[src/rtl/instr_encoder_pkg.sv]
// Shared definitions for the MIPS instruction encoder and the decode path:
// instruction kinds, opcode values, field bit positions and encoder states.
package instr_encoder_pkg;

   // Descriptor kinds; codes 13-15 are illegal
   typedef enum logic [3:0] {
      KIND_RTYPE = 4'd0,
      KIND_J     = 4'd1,
      KIND_JAL   = 4'd2,
      KIND_BEQ   = 4'd3,
      KIND_BNE   = 4'd4,
      KIND_ADDI  = 4'd5,
      KIND_ADDIU = 4'd6,
      KIND_SLTI  = 4'd7,
      KIND_ANDI  = 4'd8,
      KIND_ORI   = 4'd9,
      KIND_COP0  = 4'd10,
      KIND_LW    = 4'd11,
      KIND_SW    = 4'd12
   } kind_e;

   // Primary opcode values (instr[31:26])
   localparam logic [5:0] OP_RTYPE = 6'b000000;
   localparam logic [5:0] OP_J     = 6'b000010;
   localparam logic [5:0] OP_JAL   = 6'b000011;
   localparam logic [5:0] OP_BEQ   = 6'b000100;
   localparam logic [5:0] OP_BNE   = 6'b000101;
   localparam logic [5:0] OP_ADDI  = 6'b001000;
   localparam logic [5:0] OP_ADDIU = 6'b001001;
   localparam logic [5:0] OP_SLTI  = 6'b001010;
   localparam logic [5:0] OP_ANDI  = 6'b001100;
   localparam logic [5:0] OP_ORI   = 6'b001101;
   localparam logic [5:0] OP_COP0  = 6'b010000;
   localparam logic [5:0] OP_LW    = 6'b100011;
   localparam logic [5:0] OP_SW    = 6'b101011;

   // Field positions and widths inside a 32-bit instruction word
   localparam int unsigned OP_LSB     = 26;
   localparam int unsigned OP_W       = 6;
   localparam int unsigned RS_LSB     = 21;
   localparam int unsigned RT_LSB     = 16;
   localparam int unsigned RD_LSB     = 11;
   localparam int unsigned SHAMT_LSB  = 6;
   localparam int unsigned REG_W      = 5;
   localparam int unsigned FUNCT_LSB  = 0;
   localparam int unsigned FUNCT_W    = 6;
   localparam int unsigned IMM_LSB    = 0;
   localparam int unsigned IMM_W      = 16;
   localparam int unsigned TARGET_LSB = 0;
   localparam int unsigned TARGET_W   = 26;

   // Encoder session states
   localparam logic [1:0] ST_IDLE = 2'd0;
   localparam logic [1:0] ST_LOAD = 2'd1;
   localparam logic [1:0] ST_FULL = 2'd2;

   // Raw instruction fields carried with a descriptor
   typedef struct packed {
      logic [4:0]  rs;
      logic [4:0]  rt;
      logic [4:0]  rd;
      logic [4:0]  shamt;
      logic [5:0]  funct;
      logic [15:0] imm;
      logic [25:0] target;
   } instr_fields_t;

   // Opcode for a kind; illegal kinds map to zero
   function automatic logic [5:0] opcode_of(input logic [3:0] kind);
      case (kind)
         KIND_RTYPE: return OP_RTYPE;
         KIND_J:     return OP_J;
         KIND_JAL:   return OP_JAL;
         KIND_BEQ:   return OP_BEQ;
         KIND_BNE:   return OP_BNE;
         KIND_ADDI:  return OP_ADDI;
         KIND_ADDIU: return OP_ADDIU;
         KIND_SLTI:  return OP_SLTI;
         KIND_ANDI:  return OP_ANDI;
         KIND_ORI:   return OP_ORI;
         KIND_COP0:  return OP_COP0;
         KIND_LW:    return OP_LW;
         KIND_SW:    return OP_SW;
         default:    return 6'b000000;
      endcase
   endfunction

endpackage

[src/rtl/instr_encoder_pack.sv]
// instr_pack: combinational packer from instruction kind plus raw fields to a
// 32-bit MIPS word, with an illegal-kind flag.
module instr_pack
   import instr_encoder_pkg::*;
(
   input  logic [3:0]    kind_i,
   input  instr_fields_t fields_i,
   output logic [31:0]   word_o,
   output logic          illegal_o
);

   logic [5:0] op;

   assign op = opcode_of(kind_i);

   // Place each field for the word format of the kind; unknown kinds give zero
   always_comb begin
      // NOTE: every output gets a default before the case so no path leaves it unassigned (no latch).
      word_o    = '0;
      illegal_o = 1'b0;
      case (kind_i)
         KIND_RTYPE: begin
            word_o[OP_LSB    +: OP_W]    = op;
            word_o[RS_LSB    +: REG_W]   = fields_i.rs;
            word_o[RT_LSB    +: REG_W]   = fields_i.rt;
            word_o[RD_LSB    +: REG_W]   = fields_i.rd;
            word_o[SHAMT_LSB +: REG_W]   = fields_i.shamt;
            word_o[FUNCT_LSB +: FUNCT_W] = fields_i.funct;
         end
         KIND_J, KIND_JAL: begin
            word_o[OP_LSB     +: OP_W]     = op;
            word_o[TARGET_LSB +: TARGET_W] = fields_i.target;
         end
         KIND_COP0: begin
            word_o[OP_LSB +: OP_W]  = op;
            word_o[RS_LSB +: REG_W] = fields_i.rs;
            word_o[RT_LSB +: REG_W] = fields_i.rt;
            word_o[RD_LSB +: REG_W] = fields_i.rd;
         end
         KIND_BEQ, KIND_BNE, KIND_ADDI, KIND_ADDIU, KIND_SLTI,
         KIND_ANDI, KIND_ORI, KIND_LW, KIND_SW: begin
            word_o[OP_LSB  +: OP_W]  = op;
            word_o[RS_LSB  +: REG_W] = fields_i.rs;
            word_o[RT_LSB  +: REG_W] = fields_i.rt;
            word_o[IMM_LSB +: IMM_W] = fields_i.imm;
         end
         default: illegal_o = 1'b1;
      endcase
   end

endmodule

[src/rtl/instr_encoder.sv]
// instr_encoder: accepts instruction descriptors over valid/ready, packs them
// into MIPS words and writes them sequentially into instruction memory.
// Optional feature macro: INSTR_ENC_CHECKSUM_EN enables the running XOR
// checksum of written words; otherwise the checksum port is tied to zero.
module instr_encoder
   import instr_encoder_pkg::*;
#(
   parameter int ADDR_W    = 10,
   parameter int BASE_ADDR = 0
)(
   input  logic              clk,
   input  logic              rst_n,
   input  logic              start,
   input  logic              finish,
   input  logic              in_valid,
   output logic              in_ready,
   input  logic [3:0]        in_kind,
   input  logic [4:0]        in_rs,
   input  logic [4:0]        in_rt,
   input  logic [4:0]        in_rd,
   input  logic [4:0]        in_shamt,
   input  logic [5:0]        in_funct,
   input  logic [15:0]       in_imm,
   input  logic [25:0]       in_target,
   output logic              mem_we,
   output logic [ADDR_W-1:0] mem_addr,
   output logic [31:0]       mem_wdata,
   output logic [ADDR_W:0]   count,
   output logic              busy,
   output logic              done,
   output logic              err,
   output logic [31:0]       checksum
);

   localparam int unsigned       DEPTH    = 2 ** ADDR_W;
   // Base address reduced modulo DEPTH
   localparam logic [ADDR_W-1:0] BASE_A   = ADDR_W'(BASE_ADDR);
   localparam logic [ADDR_W-1:0] ADDR_ONE = ADDR_W'(1);
   localparam logic [ADDR_W:0]   CNT_ONE  = (ADDR_W + 1)'(1);
   localparam logic [ADDR_W:0]   CNT_LAST = (ADDR_W + 1)'(DEPTH - 1);

   logic [1:0]        state_q, state_d;
   logic [ADDR_W-1:0] next_addr_q, next_addr_d;
   logic [ADDR_W:0]   count_q, count_d;
   logic              err_q, err_d;
   logic              we_q, we_d;
   logic [ADDR_W-1:0] addr_q, addr_d;
   logic [31:0]       wdata_q, wdata_d;
   logic              done_q, done_d;

   instr_fields_t     fields;
   logic [31:0]       word;
   logic              illegal;
   logic              accept;
   logic              write;

   assign fields = '{rs: in_rs, rt: in_rt, rd: in_rd, shamt: in_shamt,
                     funct: in_funct, imm: in_imm, target: in_target};

   instr_pack u_pack (
      .kind_i    (in_kind),
      .fields_i  (fields),
      .word_o    (word),
      .illegal_o (illegal)
   );

   // A beat offered alongside start/finish is not taken
   assign busy     = (state_q == ST_LOAD) || (state_q == ST_FULL);
   assign in_ready = (state_q == ST_LOAD) && !start && !finish;
   assign accept   = in_ready && in_valid;
   assign write    = accept && !illegal;

   // Next-state: write register, counters, error flag and session FSM
   always_comb begin
      state_d     = state_q;
      next_addr_d = next_addr_q;
      count_d     = count_q;
      err_d       = err_q;
      we_d        = write;
      addr_d      = addr_q;
      wdata_d     = wdata_q;
      done_d      = 1'b0;

      if (write) begin
         addr_d      = next_addr_q;
         wdata_d     = word;
         next_addr_d = next_addr_q + ADDR_ONE;
         count_d     = count_q + CNT_ONE;
      end
      if (accept && illegal) begin
         err_d = 1'b1;
      end

      case (state_q)
         ST_IDLE: ;
         ST_LOAD: if (write && (count_q == CNT_LAST)) state_d = ST_FULL;
         ST_FULL: ;
         default: state_d = ST_IDLE;
      endcase

      // start wins over finish and reopens a session from any state
      if (start) begin
         state_d     = ST_LOAD;
         next_addr_d = BASE_A;
         count_d     = '0;
         err_d       = 1'b0;
      end else if (finish && busy) begin
         state_d = ST_IDLE;
         done_d  = 1'b1;
      end
   end

   // State registers; reset aborts any session and drops a pending write
   always_ff @(posedge clk or negedge rst_n) begin
      // NOTE: sequential state uses non-blocking assignments so all registers update from pre-edge values.
      if (!rst_n) begin
         state_q     <= ST_IDLE;
         next_addr_q <= BASE_A;
         count_q     <= '0;
         err_q       <= 1'b0;
         we_q        <= 1'b0;
         addr_q      <= '0;
         wdata_q     <= '0;
         done_q      <= 1'b0;
      end else begin
         state_q     <= state_d;
         next_addr_q <= next_addr_d;
         count_q     <= count_d;
         err_q       <= err_d;
         we_q        <= we_d;
         addr_q      <= addr_d;
         wdata_q     <= wdata_d;
         done_q      <= done_d;
      end
   end

   assign mem_we    = we_q;
   assign mem_addr  = addr_q;
   assign mem_wdata = wdata_q;
   assign count     = count_q;
   assign done      = done_q;
   assign err       = err_q;

`ifdef INSTR_ENC_CHECKSUM_EN
   logic [31:0] checksum_q, checksum_d;

   // Fold each written word into the running XOR; start clears it
   always_comb begin
      checksum_d = checksum_q;
      if (write) checksum_d = checksum_q ^ word;
      if (start) checksum_d = '0;
   end

   // Checksum register
   always_ff @(posedge clk or negedge rst_n) begin
      if (!rst_n) checksum_q <= '0;
      else        checksum_q <= checksum_d;
   end

   assign checksum = checksum_q;
`else
   assign checksum = '0;
`endif

endmodule

[config.mk]
export PLATFORM = asap7
export DESIGN_NAME = instr_encoder
export DESIGN_NICKNAME = d
export VERILOG_FILES = /design/src/rtl/instr_encoder_pkg.sv /design/src/rtl/instr_encoder_pack.sv /design/src/rtl/instr_encoder.sv
export SDC_FILE = /design/constraint.sdc
export NUM_CORES = 1
export LEC_CHECK = 0
export BUFFER_PORTS_ARGS = -buffer_cell BUFx4_ASAP7_75t_R
export CAP_MARGIN = 15
export CELL_PAD_IN_SITES_DETAIL_PLACEMENT = 1
export CELL_PAD_IN_SITES_GLOBAL_PLACEMENT = 1
export CORE_MARGIN = 2
export CORE_UTILIZATION = 42
export CORNER = BC
export DETAILED_ROUTE_END_ITERATION = 7
export PLACE_DENSITY_LB_ADDON = 0.1
export SLEW_MARGIN = 20
export SYNTH_ARGS = -nofsm -noshare
export SYNTH_HDL_FRONTEND = slang
export SYNTH_SLANG_ARGS = --single-unit
[constraint.sdc]
# times in ps, capacitances in fF
create_clock -name clk -period 340 [get_ports clk]
set_input_delay 17 -clock clk [delete_from_list [all_inputs] [get_ports clk]]
set_output_delay 17 -clock clk [all_outputs]
set_load 2 [all_outputs]
== After elaboration in Yosys (flattened, before gate mapping) ==
Memory sizes are Yosys's and may differ from the RTL's.
Index checks and enable logic that the tools add are counted.
Storage, ports and cells
  register bits after elaboration: 68
  ROM bits: 96
  input bits: 77
  output and inout bits: 90
  word-level logic and storage cells: 63
  memories kept: 1
Operators by class
  $add $sub $neg: 2
  equality and inequality tests: 17
  multiplexer cells: 15
  reductions and logical operators: 20
Memories
  (name not given): depth 16, bits a word 6, rd ports 1, clocked after Yosys merged registers in 0, wr ports 0, line instr_encoder_pkg.sv:70  | case (kind)
Operators with widths (number)
  $pmux W21 S3: 1
  $pmux W11 S3: 1
  $mux W11: 2
  $eq A4 B4 Y1 const B: 5
  $mux W10: 2
  $eq A4 B3 Y1 const B: 4
  $reduce_or A13 Y1: 1
  $add A11 B1 Y11 const B: 1
  $eq A11 B10 Y1 const B: 1
  $add A10 B1 Y10 const B: 1
  $reduce_or A9 Y1: 1
  $eq A4 B2 Y1 const B: 2
  $logic_and A1 B1 Y1: 7
  $mux W2: 3
  $reduce_or A2 Y1: 3
  $mux W1: 5
  $eq A4 B1 Y1 const B: 1
  $logic_not A4 Y1: 1
  $ne A4 B2 Y1 const B: 1
  $pmux W2 S2: 1
  $reduce_bool A2 Y1: 2
  $ne A3 B1 Y1 const B: 1
  $eq A2 B1 Y1 const B: 1
  $eq A2 B2 Y1 const B: 1
  other kinds (4): 5

== Depth between registers and ports, before layout ==
Gate-level depths: netlist of run 1.
  depth in word-level cells: 10
  mapped depth: 8
  depth with buffers taken out: 5

== Hierarchy ==
From an unflattened synthesis of run 1, not the netlist that was laid out.
Unflattened totals
  cells, all modules: 424
  area total of the unflattened synthesis: 58.437 µm²
By module, submodules not included
  instr_encoder: instances 1, cells each 354, area an instance 49.222 µm², seq. area each 25.777 µm²
  instr_pack: instances 1, cells each 70, area an instance 9.215 µm², seq. area each 0.000 µm²

== Worst setup path before layout of run 1 ==
No wires, ideal clock.
  path type: input port to flip-flop
  from: input in_kind[3]
  to: register next_addr_q[9]
  setup time: 14.6 ps
  arrival time: 197.0 ps
  data required time: 325.4 ps
  setup slack: 128.4 ps
  stages on the path: 7
  buffers on the path: 2
  cells stage by stage: BUFx3 OA211x2 OR5x1 BUFx3 OR5x1 XOR2x2 AND2x4
Between the ends
  word-level cells in the longest chain between the ends: 4
  elaborated cells on any way between the ends: 16
  classes of those cells: eq/ne (12); reduce/logical (4)
Ends and longest elaborated chain
  start: declaration: line instr_encoder.sv:17  | input logic [3:0] in_kind,
  $eq A4 B1 Y1 (tied with other cells): line instr_encoder_pack.sv:21  | case (kind_i)
  $reduce_or A13 Y1 (no source line) *
  $logic_and A1 B1 Y1 *: line instr_encoder.sv:71  | assign write = accept && !illegal;
  $reduce_bool A2 Y1 (no source line) *
  end signal: assignment: line instr_encoder.sv:127  | next_addr_q <= next_addr_d;
  end: declaration: line instr_encoder.sv:43  | logic [ADDR_W-1:0] next_addr_q, next_addr_d;
Every way passes the cells marked *; elsewhere a longest branch is shown, timed or not.
A chain may end at the register's enable or synchronous reset.

== Worst setup path in the final report of run 1 ==
  from: register state_q[0]
  to: register wdata_q[12] (netlist: mem_wdata[12])
Between the ends
  word-level cells in the longest chain between the ends: 5
Ends and longest elaborated chain
  start: declaration: line instr_encoder.sv:42  | logic [1:0] state_q, state_d;
  start signal: assignment: line instr_encoder.sv:126  | state_q <= state_d;
  $eq A2 B1 Y1: line instr_encoder.sv:69  | assign in_ready = (state_q == ST_LOAD) && !start && !finish;
  $logic_and A1 B1 Y1 (2 in series): line instr_encoder.sv:69
  $logic_and A1 B1 Y1: line instr_encoder.sv:70  | assign accept = in_ready && in_valid;
  $logic_and A1 B1 Y1: line instr_encoder.sv:71
  end signal: assignment: line instr_encoder.sv:132  | wdata_q <= wdata_d;
  end: declaration: line instr_encoder.sv:48  | logic [31:0] wdata_q, wdata_d;
Every way passes these cells.

==> out/metrics.csv, run 1 <==
metric,value,unit
setup_viol,0,
yosysMostFrequentCell,DFFASRHQNx1,
yosysSeqAreaShare,47.4,%
period_needed,253,ps
clock-root-buffer,BUFx4,
synth_cell_type_count,30,
postCtsSetupBuffers,0,
rows,41,
cp_slowest_cell,OR5x2,
p_total,0.841,mW
path_buf_inv,1,
yosys-top-cells-area,"DFFASRHQNx1 (47%), OA21x2 (7.3%), NAND2x1 (6.3%)",
crit_path_end_kind,register,
timing.critical_path.cells,OR2x2 > OR5x2 > BUFx3 > NAND2x1 > OA21x2,
detailed_place_hpwl,1170,um
grt_pass1_wl,2240,um
cts_tree,built,
gp_congestion,0.546,
grt_start_max_net_pins,69,
cts.clk_slew.worst_paths,16,ps
clk_latency,46,ps
top_usage_layer,M2,
finalHoldViolCount,0,
vias_per_cell,6.30,
synthArstFlopShare,100,%
grt_pass1_vias,4203,
drt-total-wl,1490,um
core_area,125,um^2
fin_setup_tns,0,ps
area_delta_synth_final,35.7,%
grt_overflow,0,
critPathTopFamily,simple AND/OR/NAND/NOR gates,
nNetsFinal,673,
dp.cells,651,
portBuffers,134,
crit_arrival,285,ps
worstSetupPathType,register to register,
synth_warnings,1,
diodes,0,
cts_buffers,9,
use_m2,14.9,%
cts.hold.buffers_added,12,
syn_area,54.4,um^2
min_path_type,input pin to register,
cp.required,372,ps
path_max_fanout,45,
wl_per_cell,2.18,um
fin_crit_sh,74.3,%
synth_ff_type,DFFASRHQNx1,
initial_utilization,43.5,%
gr-usage-m3,14.6,%
fmax,3.96,GHz
fp.dieH,15.4,um
worst_pin_slew,153,ps
syn_avg_cell_area,0.141,um^2
worstSetupStartpointType,register,
route.detailed.drc,0,
critPathMaxStageDelay,64,ps
status,"finished, final reports clean",
drive_gt1_share,41.7,%
cts_resized,0,
vias,4288,
synth_area_leader_cell,DFFASRHQNx1,
fin_worst_skew,3.23,ps
clockBufferDepth,2,
grtUsagem4,3.81,%
postRouteAntennaNets,0,
final-max-slew-violation-count,0,
final_cells,681,
slew_headroom,52.1,%
die-area,237,um^2
grt_setup_unrepaired,false,
die-width,15.4,um
clock-sinks,68,
grt_usage,7.55,%
fillCellCount,964,
synthCells,387,
io_pins,167,
synth_top_area_share,47.4,%
ir_drop,7570,uV
drv_cap,0,
synth_seq_cells,68,
drtIter0Drc,114,
timing.hold.ws,2.61,ps
cts_max_level,3,
drtPass1Iterations,4,
ys_top_cells_by_count,"DFFASRHQNx1 (68), INVx1 (66), BUFx2 (46), NAND2x1 (39), OA21x2 (39)",
powerDensity,11400,mW/mm^2
leakage,36.4,nW
-- cell families after synthesis --
kind of cell,Yosys count,share of synthesized area [%]
buffers and inverters,118,12.4
other,2,0.161
DFF,68,47.4
AOI/OAI and AO/OA,89,20.1
and+or+nand+nor,99,16.6
xor gates and xnor gates,11,3.32
-- final cells by class --
type	instances	area, um^2	share of cell area [%]
Tie cell	100	4.37	5.92
Sequential cell	68	25.8	34.9
Multi-Input combinational cell	199	21.8	29.5
Inverter	66	2.89	3.91
Clock buffer	13	1.53	2.07
Timing Repair Buffer	152	15.0	20.3
Tap cell	82	2.39	3.24
Clock inverter	1	0.0729	0.0987
-- worst min-delay path: stages --
cell,delay (ps)
BUFx4,16
AO221x1,16
OA21x2,12
-- sequential cells by signal, summed over array words and instances (netlist names) --
register,cells
mem_wdata,32
count,11
mem_addr,10
next_addr_q,10
state_q,2
done,1
err,1
mem_we,1
-- metrics by stage --
stage               utilization, %  worst slack (ps)  instance area (um^2)
floorplan                        -               128                  58.7
global placement              56.9              88.4                  71.1
detailed placement            56.9              85.6                  71.1
CTS                           58.9              92.8                  73.5
global route                  59.1              82.8                  73.8
finish                        59.1              87.5                  73.8
-- power by group --
group	switching [mW]	internal, mW
clock network	0.100	0.111
logic	0.132	0.175
registers	0.0252	0.297
-- path summary, 6_finish.rpt --
kind,startpoint,endpoint,slack [ps],cells past startpoint
max,state_q[0]$_DFFE_PN0P_,mem_wdata[12]$_DFFE_PN0P_,87,5
min,in_target[16],mem_wdata[16]$_DFFE_PN0P_,3,3
max reg2reg,state_q[0]$_DFFE_PN0P_,mem_wdata[12]$_DFFE_PN0P_,87,5
min reg2reg,mem_wdata[27]$_DFFE_PN0P_,mem_wdata[27]$_DFFE_PN0P_,40,1
max in group asynchronous,rst_n,count[1]$_DFFE_PN0P_,284,3
min in group asynchronous,rst_n,mem_wdata[24]$_DFFE_PN0P_,8,3
-- cell usage in the layout, fill, tap and decap left out --
| cell | instances |
|---|---|
| AND2x2 | 12 |
| AND2x4 | 1 |
| AND3x1 | 12 |
| AND4x1 | 3 |
| AO21x1 | 7 |
| AO221x1 | 10 |
| AO222x2 | 16 |
| AO22x1 | 2 |
| AO32x1 | 2 |
| AOI21x1 | 4 |
| AOI22x1 | 1 |
| BUFx12 | 2 |
| BUFx2 | 18 |
| BUFx3 | 2 |
| BUFx4 | 143 |
| DFFASRHQNx1 | 68 |
| INVx1 | 66 |
| INVx3 | 1 |
| NAND2x1 | 39 |
| NOR2x1 | 4 |
| OA211x2 | 2 |
| OA21x2 | 39 |
| OAI21x1 | 4 |
| OAI22x1 | 2 |
| OR2x2 | 5 |
| OR3x1 | 9 |
| OR4x1 | 11 |
| OR5x1 | 2 |
| OR5x2 | 1 |
| TIEHIx1 | 68 |
| TIELOx1 | 32 |
| XNOR2x1 | 3 |
| XNOR2x2 | 2 |
| XOR2x2 | 6 |
-- per-layer routing --
| layer | wire [um] | part of all wire, % | up-vias |
|---|---|---|---|
| M1 | - | - | 1581 |
| M2 | 493 | 33 | 2291 |
| M3 | 663 | 45 | 307 |
| M4 | 189 | 13 | 109 |
| M5 | 138 | 9.3 | 0 |
| M6 | 0 | 0 | 0 |
| M7 | 0 | 0 | - |
No activity file was read; power rests on OpenSTA's default activity.
==> run 2: changes to the inputs <==
Settings changed: CORE_UTILIZATION 42 to 39.
Clock period 340 ps to 240 ps, I/O delays scaled along.
==> run 2 against run 1 <==
  * Hold slack got worse by 0.21 ps
  * Via count increased by 4.3%
  * Non-clock buffer count grew 41
  * Critical path depth increased by 1
  * Core utilization decreased by 2.2 points
  * Combinational power increased by 46%
  * Worst setup slack worse by 80 ps
  * Fmax grew 8.7%
  * Die area increased by 5.7%
  * Clock-buffer cell count rose by 1
  * Critical path type unchanged
  * Largest cell class unchanged
  * Largest power group unchanged
==> out/metrics.csv, run 2 (same netlist as run 1, synthesis figures left out) <==
metric,value,unit,change
grt_overflow,0,,unchanged
period_needed,232,ps,was 253 ps
drv_cap,0,,unchanged
vias_per_cell,6.14,,was 6.30
worstSetupPathType,register to register,,unchanged
grt_setup_unrepaired,false,,unchanged
top_usage_layer,M3,,was M2
clock-sinks,68,,unchanged
grtUsagem4,3.51,%,was 3.81%
postRouteAntennaNets,0,,unchanged
cp.required,274,ps,was 372 ps
slew_headroom,52.3,%,was 52.1%
path_max_fanout,21,,was 45
gr-usage-m3,14.1,%,was 14.6%
drtPass1Iterations,3,,was 4
cts.clk_slew.worst_paths,17,ps,was 16 ps
cts_max_level,3,,unchanged
clock-root-buffer,BUFx4,,unchanged
clockBufferDepth,2,,unchanged
route.detailed.drc,0,,unchanged
final_common_cell,BUFx4,,unchanged
powerDensity,16000,mW/mm^2,was 11400 mW/mm^2
worstSetupStartpointType,register,,unchanged
cts_buffers,9,,unchanged
fmax,4.30,GHz,was 3.96 GHz
reg2reg_depth,6,,was 5
fin_worst_skew,2.72,ps,was 3.23 ps
grt_usage,7.19,%,was 7.55%
nNetsFinal,714,,was 673
postCtsSetupBuffers,0,,unchanged
fin_setup_tns,0,ps,unchanged
rows,43,,was 41
portBuffers,134,,unchanged
final-max-slew-violation-count,0,,unchanged
finalHoldViolCount,0,,unchanged
leakage,39.4,nW,was 36.4 nW
gp_congestion,0.526,,was 0.546
grt_start_max_net_pins,68,,was 69
die-width,15.8,um,was 15.4 um
setup_viol,0,,unchanged
diodes,0,,unchanged
min_path_cells,4,,was 3
use_m2,13.6,%,was 14.9%
initial_utilization,40.0,%,was 43.5%
vias,4473,,was 4288
final_cell_mix,"BUFx4 (143), DFFASRHQNx1 (68), TIEHIx1 (68), INVx1 (66), BUFx2 (49)",,"was BUFx4 (143), DFFASRHQNx1 (68), TIEHIx1 (68), INVx1 (66)"
clk_latency,46,ps,about the same
crit_path_end_kind,register,,unchanged
crit_arrival,266,ps,was 285 ps
cts_tree,built,,unchanged
area_delta_synth_final,42.3,%,was 35.7%
detailed_place_hpwl,1160,um,was 1170 um
drt-total-wl,1500,um,was 1490 um
p_total,1.24,mW,was 0.841 mW
die-area,250,um^2,was 237 um^2
status,"finished, final reports clean",,unchanged
min_path_type,input pin to register,,unchanged
ir_drop,5410,uV,was 7570 uV
worst_pin_slew,153,ps,about the same
fp.dieH,15.8,um,was 15.4 um
wl_per_cell,2.05,um,was 2.18 um
drtIter0Drc,85,,was 114
dp.cells,664,,was 651
fin_crit_sh,96.8,%,was 74.3%
largest_reg_flops,32,,unchanged
core_area,136,um^2,was 125 um^2
drive_gt1_share,45.6,%,was 41.7%
io_pins,167,,unchanged
grt_pass1_wl,2280,um,was 2240 um
grt_pass1_vias,4400,,was 4203
final_cells,728,,was 681
==> run 2: power breakdown <==
part	internal, mW	switching [mW]
clock network	0.183	0.156
registers	0.420	0.0354
logic	0.258	0.189
total	0.862	0.380
==> run 2: layout make-up <==
class,count,area [um^2]
repair buffers,193,18.2
clock buffers,14,1.75
well taps,86,2.51
inverters,66,2.89
clock inverters,2,0.175
fillers,1031,58.6
multi-input cells,199,21.8
flip-flops and latches,68,25.8
tie cells,100,4.37
==> run 2: stage by stage <==
stage          worst slack (ps)  area [um^2]  util (%)  hold WS [ps]
2_1_floorplan              32.2         58.7         -         -4.90
6_report                   7.71         77.4      56.9          2.40
3_5_place_dp               12.5         72.0      52.9          27.5
4_1_cts                    3.30         76.6      56.3         0.129
5_1_grt                    1.25         77.4      56.9         0.150
3_3_place_gp               16.2         72.0      52.9          26.9
==> run 2: path summary, 6_finish.rpt <==
check,slack (ps),end,from
setup / recovery,8,mem_addr[2]$_DFFE_PN0P_,state_q[0]$_DFFE_PN0P_
setup reg to reg,8,mem_addr[2]$_DFFE_PN0P_,state_q[0]$_DFFE_PN0P_
min in group asynchronous,3,count[8]$_DFFE_PN0P_,rst_n
hold / removal,2,count[10]$_DFFE_PN0P_,start
hold reg to reg,39,mem_wdata[27]$_DFFE_PN0P_,mem_wdata[27]$_DFFE_PN0P_
max in group asynchronous,184,count[9]$_DFFE_PN0P_,rst_n
==> run 2: repair_timing <==
item / CTS / global route
gates resized for setup: 0 / 2
hold endpoints to repair: 94 / 11
hold buffers: 37 / 11
endpoints found under the setup margin: 0 / 1
==> run 2: worst max-delay path, stage by stage, from the launching register on <==
cell and delay, ps:
DFFASRHQNx1 49, OR2x2 21, OR5x2 53, BUFx3 27, INVx1 11, BUFx3 30, OA21x2 22
==> run 2: routing by layer <==
metal,part of all wire [%],routed length [um],vias to the layer above
M6,0,0,0
M7,0,0,-
M4,9.7,145,125
M5,11,165,0
M2,34,515,2407
M1,-,-,1665
M3,45,669,276
==> run 3: changes to the inputs <==
Settings changed: HOLD_SLACK_MARGIN from default to 6.0, PLACE_DENSITY from default to 0.8, PLACE_DENSITY_LB_ADDON 0.1 to default, REMOVE_ABC_BUFFERS from default to 1.
==> run 3 against run 2 <==
  * Global-route usage grew 0.40 points
  * Worst setup slack gained 1.9 ps
  * Clock power shrank 4%
  * First-iteration DRC count grew 20%
  * Sequential share of layout area shrank 0.61 points
  * Clock skew is essentially flat
  * Largest power group is now combinational logic
  * Hold slack gained 6.3 ps
==> out/metrics.csv, run 3 (same netlist as run 1, synthesis figures left out) <==
metric,value,unit,change
status,"finished, final reports clean",,unchanged
r2r_start,state_q[0]$_DFFE_PN0P_,,unchanged
worst_pin_slew,139,ps,was 153 ps
fin_area,78.9,um^2,was 77.4 um^2
fmax,4.34,GHz,was 4.30 GHz
min_from,in_kind[1],,was start
period_needed,230,ps,was 232 ps
critPathMaxStageDelay,59,ps,was 53 ps
setup_viol,0,,unchanged
p_total,1.25,mW,was 1.24 mW
utilization,58.0,%,was 56.9%
gp_congestion,0.536,,was 0.526
crit_arrival,272,ps,was 266 ps
postRouteAntennaNets,0,,unchanged
grt_overflow,0,,unchanged
worstSetupStartpointType,register,,unchanged
fin_crit_sh,96.0,%,was 96.8%
cts_buffers,9,,unchanged
fillCellCount,1057,,was 1031
critPathLaunch,state_q[0]$_DFFE_PN0P_,,unchanged
grt_usage,7.59,%,was 7.19%
drv_cap,0,,unchanged
dpl_cell_area,72.1,um^2,was 72.0 um^2
initial_utilization,40.0,%,unchanged
grt_pass1_vias,4608,,was 4400
grt_start_max_net_pins,44,,was 68
cts_tree,built,,unchanged
critPathTopFamily,simple AND/OR/NAND/NOR gates,,unchanged
final_cells,749,,was 728
wl_per_cell,2.10,um,was 2.05 um
drive_gt1_share,47.4,%,was 45.6%
crit_path_end_kind,register,,unchanged
detailed_place_hpwl,1200,um,was 1160 um
core_area,136,um^2,unchanged
cts.clk_slew.worst_paths,17,ps,about the same
portBuffers,134,,unchanged
fin_worst_skew,2.74,ps,was 2.72 ps
clk_latency,46,ps,about the same
largest_reg_flops,32,,unchanged
cp_slowest_cell,OR5x2,,unchanged
clock-root-buffer,BUFx4,,unchanged
final-max-slew-violation-count,0,,unchanged
die-width,15.8,um,unchanged
grt_pass1_wl,2400,um,was 2280 um
leakage,40.4,nW,was 39.4 nW
cts_max_level,3,,unchanged
multi_input_area,21.8,um^2,unchanged
path_buf_inv,2,,was 3
ir_drop,4250,uV,was 5410 uV
route.detailed.drc,0,,unchanged
path_max_fanout,23,,was 21
drtIter0Drc,102,,was 85
nNetsFinal,735,,was 714
clock-sinks,68,,unchanged
vias_per_cell,6.06,,was 6.14
dp.cells,665,,was 664
vias,4538,,was 4473
area_delta_synth_final,45.0,%,was 42.3%
grt_setup_unrepaired,false,,unchanged
cp.required,282,ps,was 274 ps
clockBufferDepth,2,,unchanged
drtPass1Iterations,3,,unchanged
min_path_type,input pin to register,,unchanged
io_pins,167,,unchanged
seq_area,25.8,um^2,unchanged
timing.hold.ws,8.74,ps,was 2.40 ps
finalHoldViolCount,0,,unchanged
drt-total-wl,1570,um,was 1500 um
final_common_cell,BUFx4,,unchanged
fp.dieH,15.8,um,unchanged
diodes,0,,unchanged
rows,43,,unchanged
timing.critical_path.cells,OR2x2 > OR5x2 > BUFx3 > AO221x1 > BUFx2 > OA21x2,,was OR2x2 > OR5x2 > BUFx3 > INVx1 > BUFx3 > OA21x2
final_cell_mix,"BUFx4 (143), DFFASRHQNx1 (68), TIEHIx1 (68), BUFx2 (68), INVx1 (66)",,"was BUFx4 (143), DFFASRHQNx1 (68), TIEHIx1 (68), INVx1 (66), BUFx2 (49)"
worstSetupPathType,register to register,,unchanged
die-area,250,um^2,unchanged
powerDensity,15800,mW/mm^2,was 16000 mW/mm^2
slew_headroom,56.6,%,was 52.3%
## run 3: per-stage QoR
step / setup TNS [ps] / setup WS (ps)
floorplan: -5435 / -165
global placement: 0 / 15.8
detailed placement: 0 / 13.0
CTS: 0 / 12.2
global route: 0 / 4.05
finish: 0 / 9.59
## run 3: path summary, 6_finish.rpt
| kind | endpoint | depth (start not counted) | slack, ps |
|---|---|---|---|
| max | mem_wdata[24]$_DFFE_PN0P_ | 6 | 10 |
| min in group asynchronous | mem_wdata[25]$_DFFE_PN0P_ | 5 | 18 |
| max reg2reg | mem_wdata[24]$_DFFE_PN0P_ | 6 | 10 |
| max in group asynchronous | mem_wdata[17]$_DFFE_PN0P_ | 6 | 133 |
| min | err$_DFFE_PN0P_ | 4 | 9 |
| min reg2reg | mem_wdata[29]$_DFFE_PN0P_ | 1 | 39 |
## run 3: tightest hold or removal path: stages
cell     delay, ps
BUFx4           16
OA211x2         25
AOI21x1          8
NOR2x1           6
## run 3: power by group
| part | switching (mW) | total [mW] | internal (mW) |
|---|---|---|---|
| logic | 0.195 | 0.463 | 0.268 |
| clock network | 0.162 | 0.328 | 0.165 |
| registers | 0.0354 | 0.456 | 0.420 |
| total | 0.392 | 1.25 | 0.853 |
## run 3: metal layers
layer | routed length, um | GRT usage, % | up-vias
M2 | 513 | 13.8 | 2442
M7 | 0 | 0 | -
M3 | 774 | 15.9 | 273
M5 | 153 | 4.79 | 0
M1 | - | - | 1706
M6 | 0 | 0 | 0
M4 | 129 | 2.70 | 117
## run 3: timing repair
item                                   4_1_cts  5_1_grt
resized for setup                            0        0
hold buffers                                67        1
setup buffers                                0        0
endpoints found under the hold margin      105        2
## run 3: cell type report
type / count / share of cell area, %
tie: 100 / 5.55
clock buffer: 12 / 1.90
sequential: 68 / 32.7
inverter: 66 / 3.66
timing repair buffer: 214 / 25.0
clock inverter: 4 / 0.444
multi-input combinational: 199 / 27.6
tap: 86 / 3.18
